[config.mk]
export PLATFORM = ihp-sg13g2
export DESIGN_NAME = eviction_write_buffer
export DESIGN_NICKNAME = d
export VERILOG_FILES = /design/src/rtl/lc3b_types.sv /design/src/rtl/ewb_entry.sv /design/src/rtl/eviction_write_buffer.sv
export SDC_FILE = /design/constraint.sdc
export NUM_CORES = 1
export LEC_CHECK = 0
export BUFFER_PORTS_ARGS = -buffer_cell sg13g2_buf_1
export CORE_ASPECT_RATIO = 2
export CORE_UTILIZATION = 40
export CTS_BUF_LIST = sg13g2_buf_4
export DETAILED_ROUTE_END_ITERATION = 10
export GPL_TIMING_DRIVEN = 0
export SYNTH_ARGS = -nofsm -noshare
export SYNTH_HDL_FRONTEND = slang
export SYNTH_SLANG_ARGS = --single-unit
[constraint.sdc]
create_clock -name clk -period 1.4 [get_ports clk]
set_input_delay 0.14 -clock clk [delete_from_list [all_inputs] [get_ports clk]]
set_output_delay 0.14 -clock clk [all_outputs]
set_load 0.02 [all_outputs]
[src/rtl/lc3b_types.sv]
// Shared line/tag types and the eviction write buffer state encoding.
package lc3b_types;

  localparam int LINE_OFFSET_BITS = 4;

  typedef logic [127:0] lc3b_c_line;
  typedef logic [15-LINE_OFFSET_BITS:0] lc3b_c_tag;

  typedef enum logic [1:0] {
    IDLE  = 2'd0,
    FETCH = 2'd1,
    DRAIN = 2'd2,
    RESP  = 2'd3
  } ewb_state_t;

  function automatic lc3b_c_tag line_tag(input logic [15:0] addr);
    return addr[15:LINE_OFFSET_BITS];
  endfunction

endpackage

[src/rtl/ewb_entry.sv]
// Single buffered line: valid/tag/data registers with a combinational tag match.
module ewb_entry
  import lc3b_types::*;
(
  input  logic       clk,
  input  logic       rst_n,
  input  logic       load,
  input  logic       clear,
  input  lc3b_c_tag  load_tag,
  input  lc3b_c_line load_data,
  input  lc3b_c_tag  cmp_tag,
  output logic       valid,
  output lc3b_c_tag  tag,
  output lc3b_c_line data,
  output logic       hit
);

  always_ff @(posedge clk or negedge rst_n) begin
    if (!rst_n) begin
      valid <= 1'b0;
      tag   <= '0;
      data  <= '0;
    end else if (clear) begin
      valid <= 1'b0;
    end else if (load) begin
      valid <= 1'b1;
      tag   <= load_tag;
      data  <= load_data;
    end
  end

  assign hit = valid && (tag == cmp_tag);

endmodule

[src/rtl/eviction_write_buffer.sv]
// Single-entry eviction buffer between the L1 cache and pmem: miss reads bypass
// the buffered write-back, which drains once the bus has been idle long enough.
//
// state | meaning
// IDLE  | accept cache requests, count idle cycles while a line is buffered
// FETCH | miss read outstanding on pmem
// DRAIN | buffered line being written to pmem; always runs to completion
// RESP  | one-cycle c_resp; cache inputs ignored
module eviction_write_buffer
  import lc3b_types::*;
#(
  parameter int DRAIN_DELAY = 2
) (
  input  logic         clk,
  input  logic         rst_n,
  input  logic [15:0]  c_address,
  input  logic         c_read,
  input  logic         c_write,
  input  logic [127:0] c_wdata,
  output logic [127:0] c_rdata,
  output logic         c_resp,
  output logic [15:0]  pmem_address,
  output logic         pmem_read,
  output logic         pmem_write,
  output logic [127:0] pmem_wdata,
  input  logic [127:0] pmem_rdata,
  input  logic         pmem_resp
);

  localparam int CNT_W = (DRAIN_DELAY > 0) ? $clog2(DRAIN_DELAY + 1) : 1;
  localparam logic [CNT_W-1:0] DELAY_CNT = CNT_W'(DRAIN_DELAY);

  ewb_state_t       state, state_next;
  logic [CNT_W-1:0] cnt, cnt_next;

  logic       entry_load, entry_clear, entry_valid, entry_hit;
  lc3b_c_tag  entry_tag;
  lc3b_c_line entry_data;
  lc3b_c_tag  req_tag;

  logic rdata_from_buf, rdata_from_pmem, addr_miss, start_drain;

  // Offset bits select a word inside the line; the buffer works on whole lines.
  logic unused_offset;
  assign unused_offset = ^c_address[LINE_OFFSET_BITS-1:0];

  assign req_tag = line_tag(c_address);

  ewb_entry u_entry (
    .clk       (clk),
    .rst_n     (rst_n),
    .load      (entry_load),
    .clear     (entry_clear),
    .load_tag  (req_tag),
    .load_data (c_wdata),
    .cmp_tag   (req_tag),
    .valid     (entry_valid),
    .tag       (entry_tag),
    .data      (entry_data),
    .hit       (entry_hit)
  );

  always_ff @(posedge clk or negedge rst_n) begin
    if (!rst_n) state <= IDLE;
    else        state <= state_next;
  end

  always_comb begin
    state_next      = state;
    cnt_next        = cnt;
    entry_load      = 1'b0;
    entry_clear     = 1'b0;
    rdata_from_buf  = 1'b0;
    rdata_from_pmem = 1'b0;
    addr_miss       = 1'b0;
    start_drain     = 1'b0;
    case (state)
      IDLE: begin
        // Read wins over a simultaneous write and over a pending drain.
        if (c_read) begin
          cnt_next = '0;
          if (entry_hit) begin
            rdata_from_buf = 1'b1;
            state_next     = RESP;
          end else begin
            addr_miss  = 1'b1;
            state_next = FETCH;
          end
        end else if (c_write) begin
          cnt_next = '0;
          if (entry_valid) begin
            start_drain = 1'b1;
            state_next  = DRAIN;
          end else begin
            entry_load = 1'b1;
            state_next = RESP;
          end
        end else if (entry_valid) begin
          if (cnt == DELAY_CNT) begin
            cnt_next    = '0;
            start_drain = 1'b1;
            state_next  = DRAIN;
          end else begin
            cnt_next = cnt + CNT_W'(1);
          end
        end else begin
          cnt_next = '0;
        end
      end
      FETCH: begin
        if (pmem_resp) begin
          rdata_from_pmem = 1'b1;
          state_next      = RESP;
        end
      end
      DRAIN: begin
        if (pmem_resp) begin
          entry_clear = 1'b1;
          cnt_next    = '0;
          state_next  = IDLE;
        end
      end
      RESP:    state_next = IDLE;
      default: state_next = IDLE;
    endcase
  end

  always_ff @(posedge clk or negedge rst_n) begin
    if (!rst_n) begin
      cnt          <= '0;
      c_rdata      <= '0;
      pmem_address <= '0;
      pmem_wdata   <= '0;
    end else begin
      cnt <= cnt_next;
      if (rdata_from_buf)       c_rdata <= entry_data;
      else if (rdata_from_pmem) c_rdata <= pmem_rdata;
      if (addr_miss) begin
        pmem_address <= {req_tag, {LINE_OFFSET_BITS{1'b0}}};
      end else if (start_drain) begin
        pmem_address <= {entry_tag, {LINE_OFFSET_BITS{1'b0}}};
        pmem_wdata   <= entry_data;
      end
    end
  end

  assign pmem_read  = (state == FETCH);
  assign pmem_write = (state == DRAIN);
  assign c_resp     = (state == RESP);

endmodule

Word-level counts from Yosys, hierarchy flattened --
Cells that the tools add are included.
Cells by class: eq/ne operators 9, muxes and demuxes 39, $add $sub $neg 1, reductions and logical operators 10, bitwise operators 2
Operators with widths (count):
- 128-bit two-way mux | 2
- 16-bit two-way mux | 2
- 1-bit two-way mux | 22
- 2-bit two-way mux | 11
- 12-bit equality test | 1
- 2-bit one-hot mux with 4 select lines | 1
- 2-bit nonzero test | 4
- 2-bit equality test (second input constant) | 3
- 2-bit AND reduction | 3
- 2-bit by 1-bit inequality test with 1-bit output (second input constant) | 2
- 4-bit by 3-bit inequality test with 1-bit output (second input constant) | 1
- 4-bit inequality test (second input constant) | 1
- 2-bit one-hot mux with 2 select lines | 1
- 4-bit AND reduction | 1
- 2-bit by 1-bit adder with 2-bit output (second input constant) | 1
- 2-bit by 1-bit equality test with 1-bit output (second input constant) | 1
- 2-bit zero test | 1
- 1-bit NOT | 2
- 1-bit logical AND | 1
Word-level totals: output and inout bits 275, input port bits 277, flip-flop bits (word level) 417

Longest topological paths before layout --
Gate-level depths: netlist of run 1.
word-level depth 8, mapped depth 8

Hierarchy --
Synthesis of run 1 repeated with hierarchy kept, for this count alone.
Unflattened totals: cells, all modules 1124, area total of the unflattened synthesis 32744.5 um^2
By module, submodules not included:
- eviction_write_buffer | instances 1, area an instance 22429.6 um^2, cells each 807, sequential area each 13325.0 um^2
- ewb_entry | instances 1, area an instance 10314.9 um^2, cells each 317, sequential area each 6907.4 um^2

Worst setup path before layout of run 1 --
Ideal clock, no wire load.
path kind reg2reg, from reg state[0], to reg c_rdata[53], arrival 1.079 ns, stages on the path, launching flop included 8, data required time 1.278 ns, path buffers 3, setup slack 0.199 ns, setup time 0.122 ns, cells stage by stage dfrbpq_1 buf_8 nor2b_1 nand2_2 buf_4 buf_2 mux2_1 mux2_1
On the way: word-level cells in the longest chain between the ends 3, elaborated cells on any way between the ends 6, those cells by class eq/ne: 1; mux: 3; reduce/logical: 2
RTL lines:
- start: declaration | RTL line eviction_write_buffer.sv:33 | ewb_state_t state, state_next;
- start signal: assignment | RTL line eviction_write_buffer.sv:65 | else state <= state_next;
- 2-bit by 1-bit equality test with 1-bit output
- via pmem_read | RTL line eviction_write_buffer.sv:23 | output logic pmem_read,
- 1-bit two-way mux | RTL line eviction_write_buffer.sv:77 | case (state)
- 2-bit nonzero test (no line)
- end signal: assignment | RTL line eviction_write_buffer.sv:136 | if (rdata_from_buf) c_rdata <= entry_data;
- end signal: assignment | RTL line eviction_write_buffer.sv:137 | else if (rdata_from_pmem) c_rdata <= pmem_rdata;
- end: declaration | RTL line eviction_write_buffer.sv:20 | output logic [127:0] c_rdata,
The timed path passes the listed nets, and every way through them passes these cells. A chain may end at the register's enable or synchronous reset.

Worst setup path in the final report of run 1 --
from reg state[1], to reg pmem_address[13]
On the way: word-level cells in the longest chain between the ends 3, elaborated cells on any way between the ends 5, those cells by class mux: 3; reduce/logical: 2
RTL lines:
- 2-bit zero test * | RTL line eviction_write_buffer.sv:77
- 1-bit two-way mux | RTL line eviction_write_buffer.sv:77
- 16-bit two-way mux / 2-bit nonzero test (equally long branches)
- end signal: assignment | RTL line eviction_write_buffer.sv:139 | pmem_address <= {req_tag, {LINE_OFFSET_BITS{1'b0}}};
- end signal: assignment | RTL line eviction_write_buffer.sv:141 | pmem_address <= {entry_tag, {LINE_OFFSET_BITS{1'b0}}};
- end: declaration | RTL line eviction_write_buffer.sv:22 | output logic [15:0] pmem_address,
Mark *: on every way between the ends. The rest lies on a longest branch, timed or not.

==> results of run 1 <==
[path summary, 6_finish.rpt]
path / endpoint / cells past startpoint
max: pmem_address[13] / 6
min: u_entry.data[37] / 3
max reg2reg: pmem_address[13] / 6
min reg2reg: pmem_wdata[88] / 1
max in group asynchronous: c_rdata[43] / 6
min in group asynchronous: u_entry.data[82] / 3
[kinds of logic after synthesis]
family / count (synthesis)
multiplexers: 549
flip-flops: 413
buffers and inverters: 70
AND/OR/NAND/NOR: 28
XOR/XNOR: 12
AO/OA/AOI/OAI: 3
other: 1
[cell usage in the layout (no fill, tap or decap), types with 2 or more instances in the layout]
master / instances
buf_1: 637
buf_16: 35
buf_2: 36
buf_4: 108
buf_8: 37
dfrbpq_1: 403
dfrbpq_2: 10
dlygate4sd3_1: 271
inv_1: 22
inv_2: 9
inv_4: 3
mux2_1: 549
nand2_1: 4
nand2_2: 2
nand3b_1: 3
nand4_1: 2
nor2_1: 5
nor3_1: 2
tielo: 4
xnor2_1: 12
[power by group]
part           internal (mW)  switching, mW
sequential              23.7           2.26
clock                   2.23           2.83
combinational           6.57           5.90
[sequential cells by signal, indices dropped and copies added, names as in the netlist]
| register | count |
|---|---|
| c_rdata | 128 |
| pmem_wdata | 128 |
| u_entry.data | 128 |
| pmem_address | 12 |
| u_entry.tag | 12 |
| cnt | 2 |
| state | 2 |
| u_entry.valid | 1 |
[critical path, stage by stage (launching register included)]
cell and delay [ps]:
dfrbpq_1 220, inv_1 100, nand3b_1 170, nor2_1 280, buf_4 190, buf_1 230, mux2_1 220
[area by class of cell]
type | count | share of cell area (%)
Tie cell | 4 | 0.0654
Multi-Input combinational cell | 592 | 23.6
Timing Repair Buffer | 979 | 24.6
Clock buffer | 81 | 2.65
Sequential cell | 413 | 45.7
Buffer | 64 | 2.92
Clock inverter | 32 | 0.466
Inverter | 2 | 0.0245
[repair_timing]
action | in CTS | in global routing
hold buffers | 271 | 0
gates resized for setup | 177 | 42
endpoints found under the hold margin | 285 | 0
setup buffers | 19 | 18
setup endpoints to repair | 343 | 266
pin swaps | 6 | 5
[per-layer routing]
| metal | vias up | global-route usage [%] | routed length (um) |
|---|---|---|---|
| Metal2 | 6048 | 25.5 | 43400 |
| Metal3 | 174 | 16.7 | 37700 |
| Metal4 | 0 | 0.216 | 1540 |
| Metal5 | - | 0 | 0 |
| Metal1 | 6371 | - | - |
==> parameters.txt, run 1 <==
Parameter                              Value

Status
  Status    finished with violations
  Violations in the final reports    fanout limit, setup timing

Timing
  Unrepaired setup endpoints after global routing    yes
  Pins Over Slew Limit    0
  Worst slew margin relative to its limit    85.6%
  Largest clock skew in the final design    about 18 ps
  Number of max-fanout violations in the final report    1
  Max Fclk    659 MHz
  Crit path setup slack, layout    -117 ps
  Minimum period implied by the final worst setup slack    1520 ps
  Number of setup violations in the final report    116
  Transition time of the tightest slew-check pin    about 360 ps
  Final Hold Fails    0
  Worst hold-check slack    between 200 and 250 ps
  Final total negative setup slack    -8760 ps
  Post-route fraction of the period consumed by the critical path    108%

Clock tree
  Clock latency on the worst-skew pair    460 ps
  Number of buffers added by the clock tree synthesis step    80
  Clock root buffer    buf_4
  Clock slew at reported path FFs    approximately 50 ps
  Largest buffer count on any clock path    3
  CTS tree    done
  H-tree depth    4
  Clock sink count    413

Setup path
  Critical path startpoint    state[1]
  Maximum fanout count along the critical path    8
  FF-to-FF setup slack    -120 ps
  Critical R2R Launch    state[1]
  Startpoint class of the critical path    flop
  Setup crit end kind    flop
  Critical path required time    1730 ps
  Crit path arrival time    about 1900 ps
  Crit Path Class    reg2reg

Floorplanning
  Std-Cell Rows    between 100 and 150
  I/O pin count    552
  Total die area    around 100,000 sq um
  # Taps    0
  Core Area    79,300 sq um
  Die Width    235 um
  Die height    roughly 440 um
  Starting density of the core    40.4%

Yosys
  Number of unique standard cell types used by synthesis    26
  Sequential-to-total area share from yosys stat    63.2%
  Number of storage elements in the synthesis netlist    413
  Post-synthesis cell type with the largest combined area    dfrbpq_1
  Simple-gate portion of the synthesized area    less than 1%
  Count of mapped cells out of synthesis    1,076
  Multiplexer area fraction after synthesis    31.1%
  Post-Syn Area per Cell    29.8 sq um
  Compound-Gate Fraction of Synth Area    0.108%
  Area share of the largest cell type after synthesis    between 60% and 70%
  Leading post-synthesis cells by cell area    dfrbpq_1 (63%), mux2_1 (31%), buf_16 (1.6%)
  Main combinational cell family by area after synthesis    multiplexers
  Most used flip-flop cell after synthesis    dfrbpq_1
  Summed instance area of the synthesized netlist    32,000 sq um
  Count leader, synth    mux2_1
  Post-synth top cells    mux2_1 (549), dfrbpq_1 (413), buf_2 (21), buf_8 (19), xnor2_1 (12)
  Synthesized-area fraction occupied by xor and xnor cells    less than 1%
  Warning count from the yosys run    1

Layout
  Sequential cell area in the final layout    20,300 sq um
  Antenna Cells    0
  Number of fill cells in the layout    3,848
  Area taken by multi-input logic gates    10,500 sq um
  Total number of nets in the final design    2,413
  Proportion of layout cells with a drive suffix above 1    11.3%
  Util after Layout    about 56%
  Area Overhead vs Synth    38.5%
  Filler-free cell count of the finished design    between 2,000 and 2,500
  Cell area after layout    44,400 sq um

Placement
  Placed wire-length estimate    62.9 mm
  Port buffer count    542
  Placed Cells incl. Taps    1,751
  Area after DPL    36,900 sq um
  Placement-stage worst setup slack    -900 ps
  Global placement routability congestion    0.600

Power
  Static leakage power    2600 nW
  Peak supply drop    21.4 mV
  Total power of the final layout    43.5 mW
  PwrDens    980 nW/um^2

Route
  Number of vias per cell after detailed routing    5.81
  Post-detailed-routing wire length    82.7 mm
  Wire per inst    38.2 um
  Detail Route Antenna Nets    0
  Detailed-routing iteration count for the pre-antenna-repair pass    4
  Post-route DRC violation count    0
  Via count    12,600
  Number of DRC markers in iteration 0    around 600

Global routing
  Number of antenna violations at the first check in global routing    1
  Pin count of the biggest net entering global routing    17
  Aggregate global-route resource usage    roughly a tenth
  Vias in the first global route    14,200
  First-pass GRT wire length    119 mm
  Global-route congestion overflow total    0

Min path
  Critical hold path startpoint    c_wdata[37]
  Worst min-delay path category    in2reg

Job
  Number of max-capacitance violations reported    0
No activity file was read; power rests on OpenSTA's default activity.
==> run 2, diff against run 1 <==
SYNTH_HIERARCHICAL = 1   (was default)
==> run 2 against run 1 <==
  * The run still ends with fanout limit, setup timing unresolved
  * Count of clock-buffer cells in the layout stayed put
  * Non-clock buffer count rose by 52
  * Routed wire length up 3.5%
  * Clock power grew 3%
  * Highest routed layer is now Metal5
==> parameters.txt, run 2 <==
Parameter                              Value

Timing
  Unrepaired setup endpoints after global routing    yes (unchanged)
  Worst slew margin relative to its limit    86.7% (was 85.6%)
  Final total negative setup slack    -44,510 ps (was -8760 ps)
  Max Fclk    571 MHz (was 659 MHz)
  Final Hold Fails    0 (unchanged)
  Number of max-fanout violations in the final report    1 (unchanged)
  Crit path setup slack, layout    -351 ps (was -117 ps)
  Number of setup violations in the final report    238 (was 116)
  Post-route fraction of the period consumed by the critical path    125% (was 108%)
  Largest clock skew in the final design    16.6 ps (was 17.5 ps)
  Minimum period implied by the final worst setup slack    1750 ps (was 1520 ps)
  Transition time of the tightest slew-check pin    334 ps (was 361 ps)
  Pins Over Slew Limit    0 (unchanged)

Setup path
  Setup crit end kind    flop (unchanged)
  Maximum fanout count along the critical path    8 (unchanged)
  Startpoint class of the critical path    flop (unchanged)
  Kind of cell adding the most delay to the critical path    buffers and inverters (unchanged)
  Crit path max-delay cell type    dfrbpq_2 (was nor2_1)
  Crit path arrival time    2090 ps (was 1850 ps)
  Crit Path Class    reg2reg (unchanged)
  Total buffers and inverters traversed by the critical path    6 (was 3)
  Critical Path Most Common Cell    buf_16
  Highest cell delay on the worst timing path    200 ps (was 280 ps)
  CP cell instances    xnor2_1 -> nand4_1 -> nor4_2 -> buf_2 -> nand2_2 -> nor3_2 -> buf_2 -> buf_8 -> buf_16 -> buf_16 -> buf_16 -> mux2_1 -> mux2_1 (was inv_1 -> nand3b_1 -> nor2_1 -> buf_4 -> buf_1 -> mux2_1)
  Critical path required time    1740 ps (was 1730 ps)

Status
  Status    finished with violations (unchanged)
  Violations in the final reports    fanout limit, setup timing (unchanged)

Yosys
  Number of storage elements in the synthesis netlist    413 (unchanged)
  Area share of the largest cell type after synthesis    61.8% (was 63.2%)
  Post-synth top cells    mux2_1 (526), dfrbpq_1 (413), buf_16 (22), buf_2 (17) (was mux2_1 (549), dfrbpq_1 (413), buf_2 (21), buf_8 (19), xnor2_1 (12))
  Post-synthesis cell type with the largest combined area    dfrbpq_1 (unchanged)
  Number of unique standard cell types used by synthesis    28 (was 26)
  Sequential-to-total area share from yosys stat    61.8% (was 63.2%)
  Summed instance area of the synthesized netlist    32,700 sq um (was 32,000 sq um)
  Leading post-synthesis cells by cell area    dfrbpq_1 (62%), mux2_1 (29%), buf_16 (3.0%) (was dfrbpq_1 (63%), mux2_1 (31%), buf_16 (1.6%))
  Warning count from the yosys run    4 (was 1)
  Most used flip-flop cell after synthesis    dfrbpq_1 (unchanged)
  Count leader, synth    mux2_1 (unchanged)
  Count of mapped cells out of synthesis    1,124 (was 1,076)
  Post-Syn Area per Cell    29.1 sq um (was 29.8 sq um)

Power
  Clk network pwr share    11.6% (about the same)
  PwrDens    934 nW/um^2 (was 980 nW/um^2)
  Cell Int Power    33.3 mW (was 32.5 mW)
  Total power of the final layout    44.7 mW (was 43.5 mW)
  Comb pwr share    29.2% (was 28.7%)
  Peak supply drop    19.4 mV (was 21.4 mV)
  Switching component of the power    11.3 mW (was 11.0 mW)
  Switching part of the total    25.4% (was 25.3%)
  Static leakage power    2590 nW (was 2600 nW)
  Flop pwr share    59.1% (was 59.7%)

Clock tree
  Clock latency on the worst-skew pair    460 ps (about the same)
  H-tree depth    4 (unchanged)
  Number of buffers added by the clock tree synthesis step    81 (was 80)
  Clock slew at reported path FFs    50 ps (about the same)
  CTS tree    done (unchanged)
  Largest buffer count on any clock path    3 (unchanged)
  Clock root buffer    buf_4 (unchanged)
  Clock sink count    413 (unchanged)

Placement
  Placement-stage worst setup slack    -1280 ps (was -900 ps)
  Port buffer count    543 (was 542)
  Global placement routability congestion    0.588 (was 0.600)
  Area after DPL    37,900 sq um (was 36,900 sq um)
  Placed wire-length estimate    64.2 mm (was 62.9 mm)

Floorplanning
  I/O pin count    552 (unchanged)
  Total die area    104,000 sq um (was 102,000 sq um)
  Std-Cell Rows    106 (was 105)
  Core Area    80,800 sq um (was 79,300 sq um)
  Starting density of the core    40.5% (was 40.4%)
  # Taps    0 (unchanged)
  Die height    440 um (was 435 um)
  Die Width    237 um (was 235 um)

Job
  Number of max-capacitance violations reported    0 (unchanged)

Route
  Post-route DRC violation count    0 (unchanged)
  Via count    13,300 (was 12,600)
  Wire per inst    37.8 um (was 38.2 um)
  Detailed-routing iteration count for the pre-antenna-repair pass    5 (was 4)
  Post-detailed-routing wire length    85.6 mm (was 82.7 mm)
  Number of DRC markers in iteration 0    723 (was 606)
  Detail Route Antenna Nets    0 (unchanged)
  Number of vias per cell after detailed routing    5.88 (was 5.81)

Global routing
  First-pass GRT wire length    123 mm (was 119 mm)
  Aggregate global-route resource usage    10.4% (about the same)
  Number of antenna violations at the first check in global routing    0 (was 1)
  Pin count of the biggest net entering global routing    17 (unchanged)
  Global-route congestion overflow total    0 (unchanged)
  Vias in the first global route    14,700 (was 14,200)

Layout
  Total number of nets in the final design    2,509 (was 2,413)
  Antenna Cells    0 (unchanged)
  Proportion of layout cells with a drive suffix above 1    13.5% (was 11.3%)
  Area Overhead vs Synth    46.0% (was 38.5%)
  Top Registers    c_rdata x128, pmem_wdata x128, u_entry/data x128 (was c_rdata x128, pmem_wdata x128, u_entry.data x128)
  Most frequent cells in the layout    buf_1 (641), mux2_1 (526), dfrbpq_1 (402), dlygate4sd3_1 (272), buf_16 (100) (was buf_1 (637), mux2_1 (549), dfrbpq_1 (403), dlygate4sd3_1 (271), buf_4 (108))
  Commonest non-fill, non-tap cell in the layout    buf_1 (unchanged)
  Cell area after layout    47,800 sq um (was 44,400 sq um)

Min path
  Worst min-delay path category    in2reg (unchanged)
-- run 2: cell count changes after synthesis, moves of 4 or more --
| cell | previous run | this run |
|---|---|---|
| a221oi_1 | 1 | 13 |
| and3_1 | 0 | 12 |
| and2_1 | 1 | 15 |
| inv_1 | 2 | 16 |
| or3_1 | 1 | 12 |
| buf_4 | 9 | 13 |
| buf_16 | 11 | 22 |
| buf_2 | 21 | 17 |
| mux2_1 | 549 | 526 |
-- run 2: metal layers --
layer | routed length, um | up-vias | track usage, %
Metal1 | - | 6634 | -
Metal2 | 44300 | 6480 | 25.0
Metal5 | 10 | - | 0
Metal4 | 1730 | 4 | 0.232
Metal3 | 39500 | 215 | 17.0
-- run 2: cell type report --
cell class	instances	area (sq um)
sequential	413	20300
inverter	16	92.5
buffer	64	2070
clock inverter	37	258
multi-input combinational	621	10700
tie	4	29.0
timing repair buffer	1031	13200
fill	3730	33000
clock buffer	81	1180
-- run 2: power groups by stage --
stage	logic [mW]	clock network [mW]	registers, mW
after floorplan	5.00	0	28.1
after global placement	10.8	0	27.1
after detailed placement	11.3	0	26.5
after CTS	12.2	5.24	26.4
after global routing	13.9	5.72	26.9
final	13.1	5.20	26.4
-- run 2: cell families (layout without fill, tap and decap cells) --
logic type      count (synthesis)  count (layout)  share of synthesized area [%]
flops                         413             413                           61.8
simple gates                   65              65                           2.17
buf+inv                        89            1229                           5.62
xor+xnor                       12              12                          0.532
compound gates                 18              18                          0.715
other cells                     1               4                         0.0222
mux                           526             526                           29.1
-- run 2: worst paths after layout --
check | to | start | slack (ps) | cells after the start
worst min-delay path | pmem_address[15] | c_write | 140 | 4
min in group asynchronous | u_entry/data[48] | rst_n | 330 | 3
max in group asynchronous | c_rdata[94] | rst_n | 180 | 6
worst max-delay path | c_rdata[73] | u_entry/tag[2] | -350 | 13
worst max register to register | c_rdata[73] | u_entry/tag[2] | -350 | 13
worst min register to register | pmem_wdata[48] | pmem_wdata[48] | 320 | 1
-- run 2: worst register-to-register path, delay by kind of cell, from the launching register on --
kind	cells	stage delay, ps
multiplexers	2	300
XOR/XNOR	1	90
AND/OR/NAND/NOR	4	480
flip-flops	1	200
buffers and inverters	6	550
-- run 2: repair_timing --
action | in CTS | in global routing
setup endpoints to repair | 372 | 334
hold buffers | 272 | 0
setup buffers | 25 | 60
gates resized for setup | 203 | 155
hold endpoints to repair | 285 | 0
pin swaps | 5 | 12
-- run 2: metrics by stage --
step	hold slack [ps]	instances	util [%]
floorplan	237	1127	-
finish	138	2267	59.2
global route	83.4	2267	59.2
detailed placement	308	1806	46.9
global placement	299	1670	45.7
CTS	54.8	2217	56.3
==> run 3, diff against run 2 <==
CORE_UTILIZATION = 54   (was 40)
PLACE_DENSITY = 0.84   (was default)
==> run 3 against run 2 <==
  * The run still ends with fanout limit, setup timing unresolved
  * Flip-flop and latch count stayed put
  * Fmax down 8.1%
  * Routed wire length is 15% higher
  * Via count grew 12%
  * Cell area shrank 0.91%
  * Clock skew rose by 8.9 ps
  * Core utilization rose by 20 points
  * Worst hold slack better by 63 ps
  * Non-clock buffer count stayed put
  * Global-route usage grew 4.9 points
  * Highest routed layer unchanged
==> parameters.txt, run 3 (synthesized netlist as in run 2, its figures left out) <==
Parameter                              Value

Status
  Status    finished with violations (unchanged)
  Violations in the final reports    fanout limit, setup timing (unchanged)

Layout
  Proportion of layout cells with a drive suffix above 1    12.7% (was 13.5%)
  Filler-free cell count of the finished design    2,255 (was 2,267)
  Most frequent cells in the layout    buf_1 (651), mux2_1 (526), dfrbpq_1 (399), dlygate4sd3_1 (272), buf_16 (94) (was buf_1 (641), mux2_1 (526), dfrbpq_1 (402), dlygate4sd3_1 (272), buf_16 (100))
  Total number of nets in the final design    2,505 (was 2,509)
  Antenna Cells    0 (unchanged)
  Commonest non-fill, non-tap cell in the layout    buf_1 (unchanged)
  Top Registers    c_rdata x128, pmem_wdata x128, u_entry/data x128 (unchanged)
  Area Overhead vs Synth    44.7% (was 46.0%)
  Number of fill cells in the layout    1,703 (was 3,730)

Route
  Metal4 routed WL    5.30 mm (was 1.73 mm)
  Detail Route Antenna Nets    0 (unchanged)
  Via count    14,900 (was 13,300)
  Post-detailed-routing wire length    98.7 mm (was 85.6 mm)
  Total length of routed Metal3 wires    42.0 mm (was 39.5 mm)
  Number of DRC markers in iteration 0    1,132 (was 723)
  Detailed-routing iteration count for the pre-antenna-repair pass    5 (unchanged)
  Wire per inst    43.8 um (was 37.8 um)
  Number of vias per cell after detailed routing    6.62 (was 5.88)
  Post-route DRC violation count    0 (unchanged)
  Routed length on Metal2    51.3 mm (was 44.3 mm)

Placement
  Placed wire-length estimate    61.4 mm (was 64.2 mm)
  Placed Cells incl. Taps    1,807 (was 1,806)
  Global placement routability congestion    0.633 (was 0.588)
  Port buffer count    543 (unchanged)

Timing
  Post-route fraction of the period consumed by the critical path    136% (was 125%)
  Worst slew margin relative to its limit    88.5% (was 86.7%)
  Crit path setup slack, layout    -505 ps (was -351 ps)
  Number of max-fanout violations in the final report    1 (unchanged)
  Unrepaired setup endpoints after global routing    yes (unchanged)
  Transition time of the tightest slew-check pin    288 ps (was 334 ps)
  Minimum period implied by the final worst setup slack    1910 ps (was 1750 ps)
  Pins Over Slew Limit    0 (unchanged)
  Final Hold Fails    0 (unchanged)
  Largest clock skew in the final design    25.5 ps (was 16.6 ps)
  Max Fclk    525 MHz (was 571 MHz)
  Number of setup violations in the final report    171 (was 238)

Floorplanning
  Die height    383 um (was 440 um)
  Total die area    80,100 sq um (was 104,000 sq um)
  Die Width    209 um (was 237 um)
  Std-Cell Rows    91 (was 106)
  # Taps    0 (unchanged)
  Starting density of the core    54.8% (was 40.5%)
  Core Area    59,800 sq um (was 80,800 sq um)
  I/O pin count    552 (unchanged)

Clock tree
  Clock slew at reported path FFs    50 ps (about the same)
  H-tree depth    4 (unchanged)
  Clock root buffer    buf_4 (unchanged)
  Clock sink count    413 (unchanged)
  Largest buffer count on any clock path    3 (unchanged)
  Number of buffers added by the clock tree synthesis step    77 (was 81)
  CTS tree    done (unchanged)
  Clock latency on the worst-skew pair    480 ps (was 460 ps)

Min path
  Worst min-delay path category    in2reg (unchanged)

Global routing
  Aggregate global-route resource usage    15.3% (was 10.4%)
  Vias in the first global route    15,200 (was 14,700)
  First-pass GRT wire length    136 mm (was 123 mm)
  Number of antenna violations at the first check in global routing    0 (unchanged)
  Pin count of the biggest net entering global routing    17 (unchanged)
  Global-route congestion overflow total    0 (unchanged)

Setup path
  End of the critical path    c_rdata[96] (was c_rdata[73])
  Crit path arrival time    2250 ps (was 2090 ps)
  Critical path required time    1740 ps (about the same)
  Critical path startpoint    u_entry/tag[1] (was u_entry/tag[2])
  Critical R2R Launch    u_entry/tag[1] (was u_entry/tag[2])
  Setup crit end kind    flop (unchanged)
  FF-to-FF setup slack    -510 ps (was -350 ps)
  RR Endpoint    c_rdata[96] (was c_rdata[73])
  Maximum fanout count along the critical path    8 (unchanged)
  Crit Path Class    reg2reg (unchanged)
  Startpoint class of the critical path    flop (unchanged)
  Worst reg2reg path depth    12 (was 13)

Job
  Number of max-capacitance violations reported    0 (unchanged)

Power
  Total power of the final layout    45.8 mW (was 44.7 mW)
  PwrDens    966 nW/um^2 (was 934 nW/um^2)
  Peak supply drop    17.7 mV (was 19.4 mV)
  Static leakage power    1370 nW (was 2590 nW)
-- run 3: critical path, cell delays in order (launching register included) --
cell and delay [ps]:
dfrbpq_2 200, xnor2_1 100, nand4_1 210, nor4_2 220
nand2_2 110, nor3_2 160, buf_8 120, buf_16 90
buf_8 80, buf_16 70, buf_16 70, mux2_1 190
mux2_1 160
-- run 3: cell type report --
type                            count  area, sq um  area share, %
Sequential cell                   413        20300           42.8
Timing Repair Buffer             1026        12700           26.8
Multi-Input combinational cell    621        10700           22.6
Buffer                             69         2270           4.79
Clock buffer                       81         1180           2.48
Clock inverter                     25          154          0.326
Inverter                           16         88.9          0.188
Tie cell                            4         29.0         0.0613
-- run 3: metrics by stage --
step           setup WS, ps  cell area (sq um)  utilization [%]  setup TNS [ps]  hold slack, ps
2_1_floorplan         -35.3              33000                -           -3790             237
3_5_place_dp          -1240              37900             63.4         -288370             308
5_1_grt                -563              47400             79.3          -72250             145
4_1_cts                -386              46200             77.3          -51200             156
6_report               -505              47400             79.3          -49020             201
3_3_place_gp          -8290              36900             61.7        -3357900             301
-- run 3: report_power, final --
| group | switching, mW | internal, mW | total [mW] |
|---|---|---|---|
| Combinational | 6.64 | 6.98 | 13.6 |
| Sequential | 2.90 | 24.0 | 26.9 |
| Clock | 3.03 | 2.20 | 5.23 |
| Total | 12.6 | 33.2 | 45.8 |
-- run 3: repair_timing --
item,4_1_cts,5_1_grt
gates resized for setup,251,86
endpoints found under the setup margin,370,365
pin swaps,8,13
setup buffers,39,39
endpoints found under the hold margin,285,0
hold buffers,272,0
-- run 3: routing by layer --
metal,share of wire [%],track usage [%]
Metal2,52,39.7
Metal3,43,22.8
Metal4,5.4,0.754
Metal5,0.12,0
-- run 3: how the worst min path moves through the flow --
stage               slack (ps)               end           from  cells after the start
floorplan                  240        c_rdata[0]          rst_n                      0
global placement           300            cnt[0]         cnt[0]                      1
finish                     200          state[1]  c_address[14]                      7
global route               140  u_entry/data[84]    c_wdata[84]                      3
CTS                        160          state[1]   c_address[6]                      7
detailed placement         310      c_rdata[113]   c_rdata[113]                      1
